**src/rtl/jtframe_frac_cen_mch.sv**
```systemverilog
// Multi-channel fractional clock-enable generator: per-channel n/m accumulator feeding a binary cen/cenb divider.
// Latency: 1 clk from the edge where the accumulator crosses m to tick/cen/cenb on the outputs.
// No backpressure: outputs are free-running 1-cycle pulses; halt freezes a channel in place, sync re-phases all.
module jtframe_frac_cen_mch #(
    parameter int CH  = 2,
    parameter int W   = 4,
    parameter int WC  = 10,
    parameter bit RLD = 1'b1
) (
    input  logic              clk,
    input  logic              rst,
    input  logic [CH*WC-1:0]  n_in,
    input  logic [CH*WC-1:0]  m_in,
    input  logic [CH-1:0]     ld,
    input  logic [CH-1:0]     halt,
    input  logic              sync,
    output logic [CH*W-1:0]   cen,
    output logic [CH*W-1:0]   cenb,
    output logic [CH-1:0]     tick
);

    // Mask selecting cnt[k:0]
    function automatic logic [W-1:0] low_mask(input int k);
        logic [W-1:0] msk;
        msk = '0;
        for (int j = 0; j < W; j++) begin
            if (j <= k) msk[j] = 1'b1;
        end
        return msk;
    endfunction

    // Value 2**k within the divider width: the half-period point of cen[k]
    function automatic logic [W-1:0] half_val(input int k);
        logic [W-1:0] v;
        v    = '0;
        v[k] = 1'b1;
        return v;
    endfunction

    genvar c;
    generate
        for (c = 0; c < CH; c++) begin : g_ch
            logic [WC-1:0] n_q, m_q, n_d, m_d;
            logic [WC-1:0] n_new, m_new;
            logic [WC:0]   acc_q, acc_d, sum;
            logic [W-1:0]  cnt_q, cnt_d;
            logic          tick_q, tick_d;
            logic [W-1:0]  cen_q, cen_d, cenb_q, cenb_d;

            assign n_new = n_in[c*WC +: WC];
            assign m_new = m_in[c*WC +: WC];
            assign sum   = acc_q + {1'b0, n_q};

            // Next-state: priority sync > ld > halt > normal accumulation
            always_comb begin
                n_d    = n_q;
                m_d    = m_q;
                acc_d  = acc_q;
                cnt_d  = cnt_q;
                tick_d = 1'b0;
                cen_d  = '0;
                cenb_d = '0;
                if (sync) begin
                    // Global re-phase; a coincident load still lands
                    if (ld[c]) begin
                        n_d = n_new;
                        m_d = m_new;
                    end
                    acc_d = '0;
                    cnt_d = '0;
                end else if (ld[c]) begin
                    n_d = n_new;
                    m_d = m_new;
                    if (RLD) begin
                        acc_d = '0;
                        cnt_d = '0;
                    end else if (acc_q >= {1'b0, m_new}) begin
                        // Keep the invariant acc < m under the new ratio
                        acc_d = '0;
                    end
                end else if (halt[c]) begin
                    // Frozen: acc/cnt held, outputs forced low by the defaults
                    acc_d = acc_q;
                end else if (m_q == '0) begin
                    acc_d = '0;
                end else if (n_q >= m_q) begin
                    // Ratio at or above 1: saturate to a tick every cycle
                    tick_d = 1'b1;
                    acc_d  = '0;
                end else if (sum >= {1'b0, m_q}) begin
                    tick_d = 1'b1;
                    acc_d  = sum - {1'b0, m_q};
                end else begin
                    acc_d = sum;
                end

                // Divider chain: decode the count before it advances
                if (tick_d) begin
                    cnt_d = cnt_q + 1'b1;
                    for (int k = 0; k < W; k++) begin
                        cen_d[k]  = ((cnt_q & low_mask(k)) == '0);
                        cenb_d[k] = ((cnt_q & low_mask(k)) == half_val(k));
                    end
                end
            end

            // State and registered outputs; reset restores the 1/2 ratio
            always_ff @(posedge clk) begin
                if (rst) begin
                    n_q    <= WC'(1);
                    m_q    <= WC'(2);
                    acc_q  <= '0;
                    cnt_q  <= '0;
                    tick_q <= 1'b0;
                    cen_q  <= '0;
                    cenb_q <= '0;
                end else begin
                    n_q    <= n_d;
                    m_q    <= m_d;
                    acc_q  <= acc_d;
                    cnt_q  <= cnt_d;
                    tick_q <= tick_d;
                    cen_q  <= cen_d;
                    cenb_q <= cenb_d;
                end
            end

            assign tick[c]          = tick_q;
            assign cen[c*W +: W]    = cen_q;
            assign cenb[c*W +: W]   = cenb_q;
        end
    endgenerate

endmodule

```
**config.mk**
```make
export PLATFORM = ihp-sg13g2
export DESIGN_NAME = jtframe_frac_cen_mch
export DESIGN_NICKNAME = d
export VERILOG_FILES = /design/src/rtl/jtframe_frac_cen_mch.sv
export SDC_FILE = /design/constraint.sdc
export NUM_CORES = 1
export LEC_CHECK = 0
export BUFFER_PORTS_ARGS = -buffer_cell sg13g2_buf_2
export CAP_MARGIN = 20
export CORE_ASPECT_RATIO = 0.8
export CORE_MARGIN = 20
export CORE_UTILIZATION = 60
export DETAILED_ROUTE_END_ITERATION = 10
export GPL_TIMING_DRIVEN = 0
export PLACE_DENSITY = 0.81
export SLEW_MARGIN = 20
export SYNTH_ARGS = -nofsm -noshare
export SYNTH_HDL_FRONTEND = slang
export SYNTH_SLANG_ARGS = --single-unit
```
**constraint.sdc**
```tcl
create_clock -name clk -period 3.16 [get_ports clk]
set_input_delay 0.158 -clock clk [delete_from_list [all_inputs] [get_ports clk]]
set_output_delay 0.158 -clock clk [all_outputs]
set_load 0.1 [all_outputs]
```
==> results.cfg, run 1 <==
[timing]
fin_crit_ns = 3.02
worstMarginPinSlew_ns = 0.396
clock.fmax_mhz = 331
setup_viol = 0
fin_skew_ns = 0.00930
slew_viol_final = 0
finalCritPeriodShare_pct = 95.6
relSlewSlack_pct = 84.2
final_hold_viol_count = 0
setup_slack_ns = 0.138
drv_fanout = 1

[die]
dieArea_mm2 = 0.0342
io_pins = 65
coreArea_mm2 = 0.0201
die-height_um = 169
tap_cells = 0
rows = 33
initial_core_util_pct = 62.4
die_width_um = 202

[synth]
syn_area_mm2 = 0.0126
synth_top_area_cell = dfrbpq_1
synth_warnings = 1
syn_area_per_cell_um2 = 13.4
yosys.area.top_type_share_pct = 34.3
syn_inst = 936
ys_seq_elements = 88
ys_top_cells_by_area = dfrbpq_1 34%, nand2_1 6.4%, a21oi_1 5.4%
synth_cell_type_count = 41
seq_area_frac_synth_pct = 34.3

[setup_path]
cpMaxStageDelayCell = nor4_2
worstSetupEndpointType = flop
r2r_setup_slack_ns = 0.14
cp_num_buf_inv = 7
ff2ff_path_depth = 21
path_delay_family = compound AO/OA/AOI/OAI gates
crit_fanout = 8
startpoint_type = flop
slowest_delay_ns = 0.20
worstPathArrival_ns = 3.20
cp_cell_sequence = buf_8 > buf_2 > a22oi_1 > buf_1 > buf_1 > nor2_1 > a221oi_1 > buf_2 > xnor2_1 > and3_1 > nor4_2 > a21oi_1 > a221oi_1 > a21o_1 > a21o_2 > a21oi_2 > a21o_1 > or4_1 > buf_4 > inv_2 > and3_1
worstPathRequired_ns = 3.34
timing.rr.start = g_ch[1].n_q[0]$_SDFFE_PP1P_
r2r-end = g_ch[1].cenb_q[3]$_SDFF_PP0_
critPathKind = reg2reg

[routing]
drt_pass1_iterations = 4
drc_errors = 0
metal3RoutedLength_mm = 13.1
topRoutingLayerUsed = Metal5
drt_iter0_markers = 465
detail-route-antenna-nets = 0
drt-metal2-wl_mm = 12.3
dr_wl_metal4_mm = 1.12
wl_mm = 26.5
via_per_inst = 5.80
post_drt_wl_per_cell_um = 22.3
vias = 6882

[final_layout]
final_common_cell = buf_1
num-nets-final = 1227
drive_gt1_share_pct = 11.6
instances_no_fill = 1186
layout_common_cells = 135 x buf_1, 111 x nand2_1, 88 x tiehi, 85 x dfrbpq_1, 77 x buf_2
fin_util_pct = 75.5
n_antenna_cell = 0
syn_to_final_growth_pct = 20.9

[placement]
place_ws_ns = -0.253
hpwl_mm = 20.3
numPortBuffers = 60
dp.cells = 1125
gp_congestion = 0.527

[clock_tree]
clockBufferDepth = 2
cts.clk_slew.worst_paths_ns = 0.03
clock_latency_ns = 0.30
cts_buffers = 17
cts_hold_buffers = 0
tritoncts = done
htreeDepth = 4
clock-sinks = 88
cts_root_buf = buf_8

[power_and_ir_drop]
power_density_mw_per_mm2 = 218
vdd_drop_max_uv = 4530
power_leakage_nw = 392

[global_route]
grt_pass1_vias = 6924
grt_max_degree = 17
antenna_found_initial = 0
grt_overflow = 0
track_usage_pct = 10.4
grt_pass1_wl_mm = 42.1

[worst_hold_path]
hp-start = n_in[1]
hold_class = in2reg
hold_depth = 3
whs_endpoint = g_ch[0].n_q[1]$_SDFFE_PP0P_

[job]
maxCapViolations = 0

[outcome]
status = complete, but fails checks
violations = max-fanout violations
## layer usage
metal,track usage (%),up-vias
Metal3,18.1,205
Metal2,23.8,3032
Metal4,0.197,3
Metal1,-,3642
Metal5,0,-
## kinds of logic after synthesis
kind of cell	count (synthesis)	share of synthesized area (%)
DFF	88	34.3
other	1	0.0578
xor gates and xnor gates	66	7.63
muxes	10	1.44
and+or+nand+nor	422	30.3
AOI/OAI and AO/OA	209	17.1
buffers and inverters	140	9.10
## worst max-delay path by stage
stage	to	slack [ns]	cells after the start	from
CTS	g_ch[0].cenb_q[2]$_SDFF_PP0_	0.01	22	g_ch[0].acc_q[1]$_SDFFE_PP0N_
detailed placement	g_ch[0].cenb_q[2]$_SDFF_PP0_	-0.25	22	g_ch[0].n_q[0]$_SDFFE_PP1P_
global placement	g_ch[0].acc_q[1]$_SDFFE_PP0N_	0.29	17	g_ch[0].n_q[0]$_SDFFE_PP1P_
global route	g_ch[1].acc_q[1]$_SDFFE_PP0N_	-0.03	22	g_ch[1].n_q[0]$_SDFFE_PP1P_
floorplan	g_ch[1].cenb_q[3]$_SDFF_PP0_	0.62	20	g_ch[1].n_q[2]$_SDFFE_PP0P_
finish	g_ch[1].cenb_q[3]$_SDFF_PP0_	0.14	21	g_ch[1].n_q[0]$_SDFFE_PP1P_
## state kept, by name (all words and copies together), names as in the netlist
register     count
g_ch.acc_q      22
g_ch.cen_q       8
g_ch.cenb_q      8
g_ch.cnt_q       8
g_ch.m_q        20
g_ch.n_q        20
g_ch.tick_q      2
## Yosys cell counts, drive strengths merged
library cell and instances:
a21o 19, a21oi 76, a221oi 29, a22oi 13, and2 27, and3 10, and4 4, buf 94
dfrbpq 88, inv 46, mux2 10, nand2 111, nand2b 63, nand3 29, nand3b 6, nand4 11
nor2 58, nor2b 18, nor3 40, nor4 13, o21ai 72, or2 17, or3 5, or4 10
tiehi 1, xnor2 46, xor2 20
## worst register-to-register path: cells and delay by family (launching register included)
kind | cells | stage delay (ns)
AND/OR/NAND/NOR | 5 | 0.69
AO/OA/AOI/OAI | 8 | 1.22
flip-flops | 1 | 0.18
buffers and inverters | 7 | 0.66
XOR/XNOR | 1 | 0.15
## metrics by stage
step	setup TNS, ns	power, mW	hold WS (ns)	cell area [µm²]
detailed placement	-3.11	2.15	0.284	14000
global placement	0	2.12	0.281	13700
finish	0	3.32	0.0318	15200
CTS	0	3.30	0.00257	15000
floorplan	0	2.02	0.257	13200
global route	-0.108	3.44	0.00218	15200
## power by group
part	switching, mW	internal, mW
Clock	0.365	0.765
Sequential	0.0146	1.56
Combinational	0.356	0.256
## cell type report
cell class,count,area (µm²)
buffer,94,887
sequential,88,4320
tie,88,639
fill,968,4930
timing repair buffer,138,1180
clock buffer,17,749
multi-input combinational,707,7110
inverter,46,258
clock inverter,8,43.5
## timing repair
action | in CTS | in global routing
pin swaps | 9 | 23
endpoints found under the setup margin | 32 | 43
gates resized for setup | 7 | 15
setup buffers | 14 | 22
No activity file was read; power rests on OpenSTA's default activity.
==> run 2, diff against run 1 <==
Settings changed: CORE_ASPECT_RATIO 0.8 to 1.25.
==> run 2 against run 1 <==
  * Via count rose by 3.4%
  * Combinational power fell by 0.7%
  * Non-clock buffer count fell by 2
  * Routed wire length fell by 1.2%
  * Cell area fell by 0.14%
  * Worst hold slack improved by 0.0028 ns
  * Sequential cell count did not move
  * Core utilization fell by 1.5 points
  * The run still ends with max-fanout violations unresolved
  * Clock skew fell by 0.00081 ns
  * Global-route usage fell by 0.28 points
  * Highest routed layer unchanged
==> results.cfg, run 2 (same netlist as run 1, synthesis figures left out) <==
[routing]
drc_errors = 0
detail-route-antenna-nets = 0
post_drt_wl_per_cell_um = 22.1
drt_pass1_iterations = 4
dr_wl_metal4_mm = 2.09
via_per_inst = 6.01
wl_mm = 26.1
drt-metal2-wl_mm = 14.8
metal3RoutedLength_mm = 9.20
drt_iter0_markers = 542
vias = 7115

[power_and_ir_drop]
power_density_mw_per_mm2 = 218
power_mw = 3.31
power_leakage_nw = 413
vdd_drop_max_uv = 1990

[clock_tree]
cts.clk_slew.worst_paths_ns = 0.03
htreeDepth = 4
clock_latency_ns = 0.30
cts_root_buf = buf_8
clockBufferDepth = 2
clock-sinks = 88
cts_buffers = 17
tritoncts = done

[final_layout]
n_antenna_cell = 0
top_regs = g_ch.acc_q x22, g_ch.m_q x20, g_ch.n_q x20
layout_common_cells = 131 x buf_1, 111 x nand2_1, 88 x tiehi, 86 x dfrbpq_1, 80 x buf_2
largest_reg_flops = 22
top_register = g_ch.acc_q
final_common_cell = buf_1
num-nets-final = 1225
drive_gt1_share_pct = 11.7
syn_to_final_growth_pct = 20.7

[setup_path]
timing.rr.start = g_ch[0].acc_q[0]$_SDFFE_PP0N_
crit_fanout = 8
critPathKind = reg2reg
worstPathRequired_ns = 3.33
cpMaxStageDelayCell = dfrbpq_2
worstPathArrival_ns = 3.22
worstSetupEndpointType = flop
cpMostUsedCell = buf_1
worstSetupStartpoint = g_ch[0].acc_q[0]$_SDFFE_PP0N_
slowest_delay_ns = 0.21
startpoint_type = flop
r2r_setup_slack_ns = 0.12

[die]
io_pins = 65
initial_core_util_pct = 61.3
tap_cells = 0
die-height_um = 202
die_width_um = 169
coreArea_mm2 = 0.0205
rows = 42
dieArea_mm2 = 0.0342

[global_route]
grt_overflow = 0
grt_pass1_wl_mm = 40.2
track_usage_pct = 10.1
grt_pass1_vias = 6396
antenna_found_initial = 0
grt_max_degree = 17

[outcome]
status = complete, but fails checks
violations = max-fanout violations

[placement]
hpwl_mm = 19.7
numPortBuffers = 60
gp_congestion = 0.491

[timing]
worstMarginPinSlew_ns = 0.450
fin_crit_ns = 3.04
finalCritPeriodShare_pct = 96.4
clock.fmax_mhz = 328
relSlewSlack_pct = 82.0
holdWs_ns = 0.0346
final_hold_viol_count = 0
fin_skew_ns = 0.00849
slew_viol_final = 0
setup_viol = 0
drv_fanout = 1

[worst_hold_path]
hold_class = in2reg
hp-start = n_in[1]

[job]
maxCapViolations = 0
-- run 2: critical path, delay by kind of cell (launching register included) --
kind                   cells  cell delay [ns]
AOI/OAI and AO/OA          8             0.94
DFF                        1             0.21
and+or+nand+nor            4             0.41
buffers and inverters     16             1.36
-- run 2: area by class of cell --
cell class | instances | area [µm²]
Buffer | 94 | 887
Clock buffer | 17 | 749
Clock inverter | 8 | 43.5
Fill cell | 1018 | 5330
Inverter | 46 | 258
Multi-Input combinational cell | 707 | 7110
Sequential cell | 88 | 4310
Tie cell | 88 | 639
Timing Repair Buffer | 136 | 1160
-- run 2: timing repair --
| item | 4_1_cts | 5_1_grt |
|---|---|---|
| endpoints found under the setup margin | 29 | 42 |
| pin swaps | 11 | 18 |
| hold buffers | 0 | 0 |
| setup buffers | 15 | 19 |
| resized for setup | 3 | 16 |
-- run 2: path summary, 6_finish.rpt --
check / endpoint / cells past startpoint
max: g_ch[0].acc_q[10]$_SDFFE_PP0N_ / 28
min: g_ch[0].n_q[1]$_SDFFE_PP0P_ / 3
max reg2reg: g_ch[0].acc_q[10]$_SDFFE_PP0N_ / 28
min reg2reg: g_ch[1].cen_q[3]$_SDFF_PP0_ / 1
-- run 2: routing by layer --
layer   share of wire (%)  track usage [%]  vias to the layer above
Metal5              0.096                0                        -
Metal4                8.0            0.184                        4
Metal3                 35             12.8                      306
Metal2                 57             29.4                     3164
Metal1                  -                -                     3641
-- run 2: through the flow --
stage / worst slack (ns) / area [µm²] / TNS (ns) / cells / utilization [%]
final: 0.115 / 15200 / 0 / 1184 / 74.0
after global routing: -0.0996 / 15200 / -0.549 / 1184 / 74.0
after CTS: 0.00196 / 15000 / 0 / 1165 / 73.0
after detailed placement: -0.220 / 14000 / -2.60 / 1125 / 68.5
after global placement: 0.262 / 13700 / 0 / 1083 / 67.0
after floorplan: 0.616 / 13200 / 0 / 1023 / -
-- run 2: power breakdown --
part	internal [mW]	switching, mW
Combinational	0.255	0.352
Clock	0.765	0.365
Sequential	1.56	0.0138
==> run 3, diff against run 2 <==
Settings changed: CELL_PAD_IN_SITES_DETAIL_PLACEMENT from default to 1, CELL_PAD_IN_SITES_GLOBAL_PLACEMENT from default to 1, CORE_ASPECT_RATIO 1.25 to default, CORE_UTILIZATION 60 to 48, PLACE_DENSITY 0.81 to default, PLACE_DENSITY_LB_ADDON from default to 0.1.
==> run 3 against run 2 <==
  * The flow still finishes with violations (max-fanout violations)
  * Count of clock-buffer cells in the layout unchanged
  * Sequential power barely moved
  * Clock power about the same
  * Via count up 0.94%
  * Register-to-register slack got worse by 0.10 ns
  * Worst setup slack worse by 0.10 ns
  * Combinational power grew 8.6%
  * Clock skew is 0.0021 ns lower
  * Global-route usage is 0.19 points lower
  * Fmax fell by 3.2%
  * Routed wire length is 20% higher
  * Critical path depth is 5 lower
  * Critical endpoint is now g_ch[1].cnt_q[3]$_SDFFE_PP0P_
  * Largest power group unchanged
==> results.cfg, run 3 (same netlist as run 1, synthesis figures left out) <==
[outcome]
status = complete, but fails checks
violations = max-fanout violations

[final_layout]
syn_to_final_growth_pct = 23.7
drive_gt1_share_pct = 12.0
num-nets-final = 1255
largest_reg_flops = 22
layout_common_cells = 159 x buf_1, 110 x nand2_1, 88 x tiehi, 85 x dfrbpq_1, 75 x buf_2
instances_no_fill = 1214
n_antenna_cell = 0
top_regs = g_ch.acc_q x22, g_ch.m_q x20, g_ch.n_q x20
final_common_cell = buf_1
top_register = g_ch.acc_q

[clock_tree]
clock_latency_ns = 0.30
cts_buffers = 17
cts.clk_slew.worst_paths_ns = 0.03
tritoncts = done
cts_hold_buffers = 0
cts_root_buf = buf_8
htreeDepth = 4
clockBufferDepth = 2
clock-sinks = 88

[timing]
setup_slack_ns = 0.0136
timing.setup.tns_ns = 0
relSlewSlack_pct = 81.1
finalCritPeriodShare_pct = 99.6
drv_fanout = 1
fin_skew_ns = 0.00641
fin_crit_ns = 3.15
setup_viol = 0
worstMarginPinSlew_ns = 0.475
slew_viol_final = 0
clock.fmax_mhz = 318
final_hold_viol_count = 0

[placement]
numPortBuffers = 60
place_ws_ns = -0.405
dp.cells = 1125
hpwl_mm = 23.5
gp_congestion = 0.498

[routing]
post_drt_wl_per_cell_um = 25.8
drt_pass1_iterations = 5
detail-route-antenna-nets = 0
drc_errors = 0
drt_iter0_markers = 402
vias = 7182
via_per_inst = 5.92
wl_mm = 31.3

[global_route]
antenna_found_initial = 0
grt_pass1_wl_mm = 47.6
grt_pass1_vias = 7093
track_usage_pct = 9.91
grt_overflow = 0
grt_max_degree = 17

[die]
dieArea_mm2 = 0.0407
tap_cells = 0
rows = 42
io_pins = 65
coreArea_mm2 = 0.0256
die-height_um = 202
die_width_um = 202
initial_core_util_pct = 49.1

[setup_path]
ff2ff_path_depth = 23
r2r-end = g_ch[1].cnt_q[3]$_SDFFE_PP0P_
critPathKind = reg2reg
startpoint_type = flop
crit_fanout = 8
worstPathArrival_ns = 3.33
r2r_setup_slack_ns = 0.01
worstPathRequired_ns = 3.34
worstSetupEndpointType = flop
timing.rr.start = g_ch[1].n_q[1]$_SDFFE_PP0P_

[worst_hold_path]
hp-start = n_in[3]
hold_class = in2reg
hold_depth = 3
whs_endpoint = g_ch[0].n_q[3]$_SDFFE_PP0P_

[job]
maxCapViolations = 0

[power_and_ir_drop]
power_leakage_nw = 580
vdd_drop_max_uv = 5750
power_density_mw_per_mm2 = 217
[run 3: where the power goes]
part / switching [mW] / internal (mW)
Clock: 0.378 / 0.765
Combinational: 0.379 / 0.279
Sequential: 0.0143 / 1.56
[run 3: critical path, stage by stage, from the launching register on]
cell	delay, ns
dfrbpq_1	0.18
buf_8	0.08
buf_4	0.09
a22oi_1	0.15
o21ai_1	0.09
buf_2	0.09
buf_4	0.09
a221oi_1	0.18
buf_2	0.15
o21ai_1	0.12
buf_2	0.12
o21ai_1	0.15
o21ai_1	0.12
buf_1	0.10
xor2_1	0.12
a221oi_1	0.16
a21o_1	0.19
a21o_2	0.15
a21oi_2	0.12
buf_8	0.11
buf_8	0.09
a221oi_1	0.20
xnor2_1	0.14
nor2_1	0.05
[run 3: worst max-delay path by stage]
stage                               endpoint  slack, ns  cells after the start                        start
3_3_place_gp   g_ch[0].acc_q[1]$_SDFFE_PP0N_       0.20                     17  g_ch[0].n_q[0]$_SDFFE_PP1P_
4_1_cts         g_ch[0].cenb_q[2]$_SDFF_PP0_       0.02                     24  g_ch[0].n_q[0]$_SDFFE_PP1P_
2_1_floorplan   g_ch[1].cenb_q[3]$_SDFF_PP0_       0.62                     20  g_ch[1].n_q[2]$_SDFFE_PP0P_
3_5_place_dp   g_ch[0].acc_q[1]$_SDFFE_PP0N_      -0.40                     20  g_ch[0].n_q[0]$_SDFFE_PP1P_
6_report       g_ch[1].cnt_q[3]$_SDFFE_PP0P_       0.01                     23  g_ch[1].n_q[1]$_SDFFE_PP0P_
5_1_grt        g_ch[1].cnt_q[3]$_SDFFE_PP0P_      -0.14                     23  g_ch[1].n_q[1]$_SDFFE_PP0P_
[run 3: repair_timing]
action	in CTS	in global routing
setup buffers	38	26
gates resized for setup	9	32
pin swaps	15	32
setup endpoints to repair	43	44
endpoints found under the hold margin	0	0
[run 3: routing by layer]
layer,GRT usage (%),vias to the layer above,routed length (µm)
Metal5,0,-,0
Metal3,13.0,147,11500
Metal1,-,3704,-
Metal4,0.0861,0,1020
Metal2,28.4,3331,18900
[run 3: cell type report]
class / count / area [µm²]
fill: 1873 / 10100
multi-input combinational: 707 / 7130
sequential: 88 / 4320
timing repair buffer: 166 / 1500
buffer: 94 / 911
clock buffer: 17 / 749
tie: 88 / 639
inverter: 46 / 258
clock inverter: 8 / 43.5
[run 3: metrics by stage]
step	area (µm²)	power, mW	hold slack [ns]	utilization [%]
2_1_floorplan	13200	2.02	0.257	-
3_3_place_gp	13700	2.14	0.282	53.7
3_5_place_dp	14000	2.17	0.279	54.8
4_1_cts	15200	3.35	0.00860	59.2
5_1_grt	15500	3.50	0.0168	60.7
6_report	15500	3.38	0.0342	60.7
